### config.mk
export PLATFORM = asap7
export DESIGN_NAME = datapath
export DESIGN_NICKNAME = d
export VERILOG_FILES = /design/src/rtl/datapath.sv
export SDC_FILE = /design/constraint.sdc
export NUM_CORES = 2
export LEC_CHECK = 0
export BUFFER_PORTS_ARGS = -buffer_cell BUFx2_ASAP7_75t_R
export CORE_MARGIN = 1
export CORE_UTILIZATION = 52
export CORNER = TC
export CTS_BUF_LIST = BUFx8_ASAP7_75t_R
export DETAILED_ROUTE_END_ITERATION = 10
export PLACE_DENSITY_LB_ADDON = 0.08
export SLEW_MARGIN = 20
export SYNTH_ARGS = -nofsm -noshare
export SYNTH_HDL_FRONTEND = slang
export SYNTH_SLANG_ARGS = --single-unit
### constraint.sdc
# times in ps, capacitances in fF
create_clock -name clk -period 1160 [get_ports clk]
set_input_delay 232 -clock clk [delete_from_list [all_inputs] [get_ports clk]]
set_output_delay 232 -clock clk [all_outputs]
set_load 1 [all_outputs]
### src/rtl/datapath.sv
// Multicycle MIPS datapath: PC, IR, MDR, 32x32 register file, A/B, ALU, ALUOut; memory is external.
// Outputs are combinational from state and controls; state updates on each rising edge, no backpressure.
module datapath (
  input  logic        clk,
  input  logic        reset_,
  input  logic        IorD,
  input  logic        ALUSrcA,
  input  logic [1:0]  ALUSrcB,
  input  logic [1:0]  PCSrc,
  input  logic        IRWrite,
  input  logic        PCWrite,
  input  logic        MemWrite,
  input  logic        RegDst,
  input  logic        MemtoReg,
  input  logic        RegWrite,
  input  logic        Branch,
  input  logic [1:0]  ALUOp,
  input  logic [2:0]  ALUControl,
  input  logic [31:0] RD,
  output logic [5:0]  OP,
  output logic [5:0]  Funct,
  output logic [31:0] Adr,
  output logic [31:0] WD,
  output logic        WE,
  output logic        overflow
);

  logic [31:0] r_pc, r_ir, r_mdr, r_a, r_b, r_aluout;
  logic [31:0] r_rf [32];

  logic [31:0] w_sign_imm, w_src_a, w_src_b, w_sum, w_diff;
  logic [31:0] w_alu_result, w_pc_next, w_rd1, w_rd2, w_wd3;
  logic [4:0]  w_wa;
  logic        w_zero, w_pc_en;
  logic        w_unused;

  // ALU decoding happens in the controller; ALUOp is accepted only for port compatibility.
  assign w_unused   = ^ALUOp;

  assign w_sign_imm = {{16{r_ir[15]}}, r_ir[15:0]};
  assign w_rd1      = r_rf[r_ir[25:21]];
  assign w_rd2      = r_rf[r_ir[20:16]];
  assign w_wa       = RegDst ? r_ir[15:11] : r_ir[20:16];
  assign w_wd3      = MemtoReg ? r_mdr : r_aluout;

  assign w_src_a    = ALUSrcA ? r_a : r_pc;

  always_comb begin
    w_src_b = r_b;
    case (ALUSrcB)
      2'b00: w_src_b = r_b;
      2'b01: w_src_b = 32'd4;
      2'b10: w_src_b = w_sign_imm;
      2'b11: w_src_b = {w_sign_imm[29:0], 2'b00};
      default: w_src_b = r_b;
    endcase
  end

  assign w_sum  = w_src_a + w_src_b;
  assign w_diff = w_src_a - w_src_b;

  always_comb begin
    w_alu_result = 32'd0;
    overflow     = 1'b0;
    case (ALUControl)
      3'b010: begin
        w_alu_result = w_sum;
        overflow     = (w_src_a[31] == w_src_b[31]) && (w_sum[31] != w_src_a[31]);
      end
      3'b110: begin
        w_alu_result = w_diff;
        overflow     = (w_src_a[31] != w_src_b[31]) && (w_diff[31] != w_src_a[31]);
      end
      3'b000: w_alu_result = w_src_a & w_src_b;
      3'b001: w_alu_result = w_src_a | w_src_b;
      3'b111: w_alu_result = {31'd0, $signed(w_src_a) < $signed(w_src_b)};
      3'b100: w_alu_result = w_src_a & ~w_src_b;
      3'b101: w_alu_result = w_src_a | ~w_src_b;
      default: w_alu_result = 32'd0;
    endcase
  end

  assign w_zero = (w_alu_result == 32'd0);

  always_comb begin
    w_pc_next = w_alu_result;
    case (PCSrc)
      2'b01: w_pc_next = r_aluout;
      2'b10: w_pc_next = {r_pc[31:28], r_ir[25:0], 2'b00};
      default: w_pc_next = w_alu_result;
    endcase
  end

  assign w_pc_en = PCWrite | (Branch & w_zero);

  // Register 0 is never written and cleared by reset, so it always reads zero.
  always_ff @(posedge clk) begin
    if (!reset_) begin
      r_pc     <= '0;
      r_ir     <= '0;
      r_mdr    <= '0;
      r_a      <= '0;
      r_b      <= '0;
      r_aluout <= '0;
      for (int i = 0; i < 32; i++) r_rf[i] <= '0;
    end else begin
      r_mdr    <= RD;
      r_a      <= w_rd1;
      r_b      <= w_rd2;
      r_aluout <= w_alu_result;
      if (IRWrite) r_ir <= RD;
      if (w_pc_en) r_pc <= w_pc_next;
      if (RegWrite && (w_wa != 5'd0)) r_rf[w_wa] <= w_wd3;
    end
  end

  assign OP    = r_ir[31:26];
  assign Funct = r_ir[5:0];
  assign Adr   = IorD ? r_aluout : r_pc;
  assign WD    = r_b;
  assign WE    = MemWrite;

endmodule

==> results.md <==
Synth:
- The average cell area after synthesis is 0.114 µm².
- Sorting the synthesized cells by area gives the leading types as DFFHQNx1_ASAP7_75t_R, AO21x1_ASAP7_75t_R, AND3x1_ASAP7_75t_R.
- The share of the Yosys chip area taken by registers is 0.328.
- Of the total synthesized cell area, the portion taken by full adders, half adders and majority gates is 0.00969.
- After synthesis, the share of flip-flops with an asynchronous set or reset is 0.
- The number of different library cells used by synthesis comes to 47.
- The cell accounting for the most synthesized area is DFFHQNx1_ASAP7_75t_R.
- Of the total synthesized cell area, the portion taken by XOR and XNOR cells is 0.0142.
- The area of the mapped netlist is 1050 µm².
- Of the post-synthesis cell area, the dominant cell type holds 0.328.
- After synthesis, the largest family of logic cells by area is compound AO/OA/AOI/OAI gates.
- The most instantiated flip-flop cell in the synthesis netlist is DFFHQNx1_ASAP7_75t_R.
- The number of warnings issued by yosys is 1.
- Counting flops and latches in the post-synthesis netlist gives 1184.
- The complex-gate fraction of the synthesized area is 0.339.
- The post-synthesis net count is 9290.
- The simple-gate area share of the yosys netlist is 0.195.
- The post-synthesis cell count is 9235.

Power and ir drop:
- Of the total power, the share spent switching nets is 0.294.
- The leakage dissipation is 993 nW.
- The worst-case IR drop observed on VDD is 904 µV.
- The sequential share of power is 0.425.
- The proportion of power drawn by the clock network is 0.350.
- The internal power consumption is 2.12 mW.
- In this run the power density over the cells is 2840 nW/µm².
- The logic gate share of total power is 0.225.
- The switching power is 0.885 mW.

STA:
- The fraction of the cycle the final worst path needs is 0.900.
- The shortest clock period the worst path allows after layout is 1044 ps.
- In this run the tightest slew margin relative to its limit is 0.101.
- Setup repair after global routing left no endpoint under its margin.
- Summed over all failing endpoints, the final setup total negative slack is 0 ps.
- The hold violation total from the final report came to 0.
- Setup violations remaining at the end of the flow were counted as 0.
- The total count of max-transition violations in the final report is 0.
- The fmax is 958 MHz.
- The transition time of the tightest slew-check pin is 288 ps.
- On the final layout, the worst clock skew is 10.2 ps.

Critical path:
- The launching element type of the critical path is an input pin.
- The most critical setup path has its startpoint at ALUSrcA.
- The endpoint class of the critical path is a primary output.
- The signal arrival time at the worst endpoint is 812 ps.
- The largest driver fanout on the critical path is 19.
- The worst setup path is of the input pin to primary output kind.
- STA puts the critical path data required time at 928 ps.
- For the worst flop-to-flop path, the logic depth is 21.
- The worst register-to-register path has a setup slack of 298 ps.
- The endpoint of the worst register-to-register path is r_pc[5].
- In this run the critical register-to-register path is launched from WD[0].

Detailed routing:
- The topmost layer with routed signal wires is M7.
- Detailed routing placed a total of 16900 µm of wire on M3.
- The average via count per standard cell is 9.53.
- The starting DRC count in detailed routing is 2894.
- After detailed routing, the average wire length per cell comes to 3.86 µm.
- The length of the first detailed-routing pass in iterations is 4.
- The routed layout has 88.1k vias.
- In the final routing, the length of wire on M2 measures 11900 µm.
- In the detailed route, the total length drawn on M4 is 5760 µm.
- The overall routed net length is 35600 µm.
- The number of remaining DRC errors is 0.
- The detail route stage leaves a number of antenna-violating nets equal to 0.

Clocking:
- The total of cells resized after clock tree synthesis is 0.
- The number of setup buffers added after CTS is 0.
- The H-tree depth is 4.
- The maximum clock path buffer count is 3.
- The number of buffers created by CTS is 152.
- The number of hold buffers added after CTS is 0.
- The sink count of the clock tree is 1184.
- The later pin in the worst-skew pair is clocked with a latency of 115 ps.
- The root buffer cell is BUFx8_ASAP7_75t_R.
- After clock tree synthesis, the clock-pin slew on the worst setup and hold paths is 15 ps.
- The CTS tree is built.

GRT:
- Summed over all layers, the global routing overflow is 0.
- In the global route stage, overall resource usage came out at 0.184.
- The number of global-route vias before repair is 73.6k.
- The first-pass GRT wire length is 48900 µm.
- The maximum number of pins on one net before global-route repair is 182.

Die:
- In this run the count of I/O pins placed on the die edge is 130.
- The total die area is 2210 µm².
- For this configuration, the core starts out at a cell density of 0.522.
- The core region is 2010 µm².
- The die is 47.0 µm wide.
- The die is 47.0 µm tall.
- The total number of placement rows is 166.

Place:
- Routability-driven placement finished with a final weighted congestion of 0.604.
- Counting tap cells, the placed design contains a total of 8963 instances.
- The count of buffers from port buffering is 125.
- In this run the cell area measured after placement is 1020 µm².
- The half-perimeter wire length after detailed placement is 20300 µm.

Final layout:
- The final instance area is 1060 µm².
- The antenna diode instance count is 0.
- Measured on the finished design, the core utilization comes to 0.526.
- The area growth from synthesis to layout is 0.743%.
- The fraction of final layout cells sized beyond drive strength 1 is 0.223.
- In the final design database the tool counted 8767 nets.
- The number of standard cells in the final layout excluding fillers is 9240.

Hold path:
- The path class of the tightest hold or removal check is flop to flop.
- The worst hold path begins at r_pc[1].
- The worst hold path terminates at r_pc[1].
- The worst hold path passes through 2 cells.

Flow run:
- The number of maximum-capacitance violations is 0.

Run status:
- The run finished with clean final reports.
power by group through the flow:
stage | clock network, mW | logic [mW] | registers (mW)
after detailed placement | 0 | 0.657 | 1.31
final | 1.05 | 0.678 | 1.28
after floorplan | 0 | 0.563 | 1.30
after CTS | 1.05 | 0.658 | 1.28
after global routing | 1.09 | 0.693 | 1.28
after global placement | 0 | 0.655 | 1.31
per-stage QoR:
step	hold WS, ps	setup slack [ps]	total power, mW
after CTS	71.6	121	2.98
after detailed placement	70.6	74.8	1.97
after global routing	73.1	102	3.06
after global placement	72.2	76.7	1.97
after floorplan	67.0	207	1.87
final	72.1	116	3.01
registers in the layout (all words and copies together) (netlist names):
| signal | count |
|---|---|
| r_a | 32 |
| r_aluout | 32 |
| WD | 32 |
| r_ir | 32 |
| r_mdr | 32 |
| r_pc | 32 |
| r_rf | 992 |
cells by family after synthesis:
family	after synthesis
fa+ha+maj	76
xor+xnor	93
buf+inv	2102
flops	1184
compound gates	3451
simple gates	2329
critical path, cell delays in order:
cell,delay [ps]
BUFx2_ASAP7_75t_R,46
INVx3_ASAP7_75t_R,35
AO21x1_ASAP7_75t_R,42
INVx1_ASAP7_75t_R,33
FAx1_ASAP7_75t_R,38
OA211x2_ASAP7_75t_R,50
OR4x1_ASAP7_75t_R,43
AO221x1_ASAP7_75t_R,49
AO21x1_ASAP7_75t_R,37
AND2x2_ASAP7_75t_R,28
OA211x2_ASAP7_75t_R,37
OA21x2_ASAP7_75t_R,27
MAJx2_ASAP7_75t_R,27
XNOR2x2_ASAP7_75t_R,25
AO32x1_ASAP7_75t_R,31
BUFx2_ASAP7_75t_R,21
synth_stat cells, drive strengths merged (11+ instances only):
cell type,number
OAI21,44
AOI211,11
AND2,583
AOI22,13
AO21,2071
AO222,12
AO221,415
OA211,376
AND4,21
DFFHQN,1184
AOI21,161
NAND2,445
BUF,925
AND3,1036
OR2,29
MAJ,73
OR3,116
OA21,277
AO22,17
NOR2,67
INV,1177
OR4,14
XNOR2,85
worst max-delay path by stage:
stage | end | slack (ps) | cells past startpoint
after floorplan | overflow | 207 | 16
after global placement | r_pc[6] | 77 | 21
after detailed placement | r_pc[7] | 75 | 21
after CTS | overflow | 121 | 16
after global routing | overflow | 102 | 16
final | overflow | 116 | 16
routing by layer:
layer,track usage,vias up
M7,0.000274,-
M5,0.0339,28
M2,0.414,48100
M6,0.000558,4
M4,0.0771,862
M1,-,30800
M3,0.374,8220
layout by cell type, fill, tap and decap left out, types with 14 or more instances in the layout:
| master | Yosys | final |
|---|---|---|
| AO221x1_ASAP7_75t_R | 415 | 415 |
| OR2x2_ASAP7_75t_R | 29 | 29 |
| DFFHQNx1_ASAP7_75t_R | 1184 | 1174 |
| MAJx2_ASAP7_75t_R | 73 | 73 |
| BUFx6f_ASAP7_75t_R | 5 | 24 |
| OR3x1_ASAP7_75t_R | 116 | 116 |
| AO21x1_ASAP7_75t_R | 2071 | 2071 |
| OA21x2_ASAP7_75t_R | 277 | 277 |
| AND4x1_ASAP7_75t_R | 21 | 21 |
| BUFx8_ASAP7_75t_R | 0 | 196 |
| AOI21x1_ASAP7_75t_R | 161 | 161 |
| AND2x2_ASAP7_75t_R | 583 | 583 |
| INVx1_ASAP7_75t_R | 1174 | 1215 |
| OA211x2_ASAP7_75t_R | 376 | 376 |
| NOR2x1_ASAP7_75t_R | 66 | 66 |
| OR4x1_ASAP7_75t_R | 14 | 14 |
| BUFx2_ASAP7_75t_R | 902 | 123 |
| AND3x1_ASAP7_75t_R | 1036 | 1036 |
| AO22x1_ASAP7_75t_R | 17 | 17 |
| OAI21x1_ASAP7_75t_R | 44 | 44 |
| XNOR2x2_ASAP7_75t_R | 84 | 84 |
| BUFx3_ASAP7_75t_R | 10 | 85 |
| NAND2x1_ASAP7_75t_R | 445 | 445 |
area by class of cell:
type | count | area, µm²
Multi-Input combinational cell | 5949 | 586
Fill cell | 10900 | 954
Timing Repair Buffer | 248 | 25.1
Sequential cell | 1184 | 346
Tap cell | 416 | 12.1
Clock inverter | 71 | 4.08
Inverter | 1177 | 51.8
Clock buffer | 195 | 34.1
(Power assumes the default switching activity.)
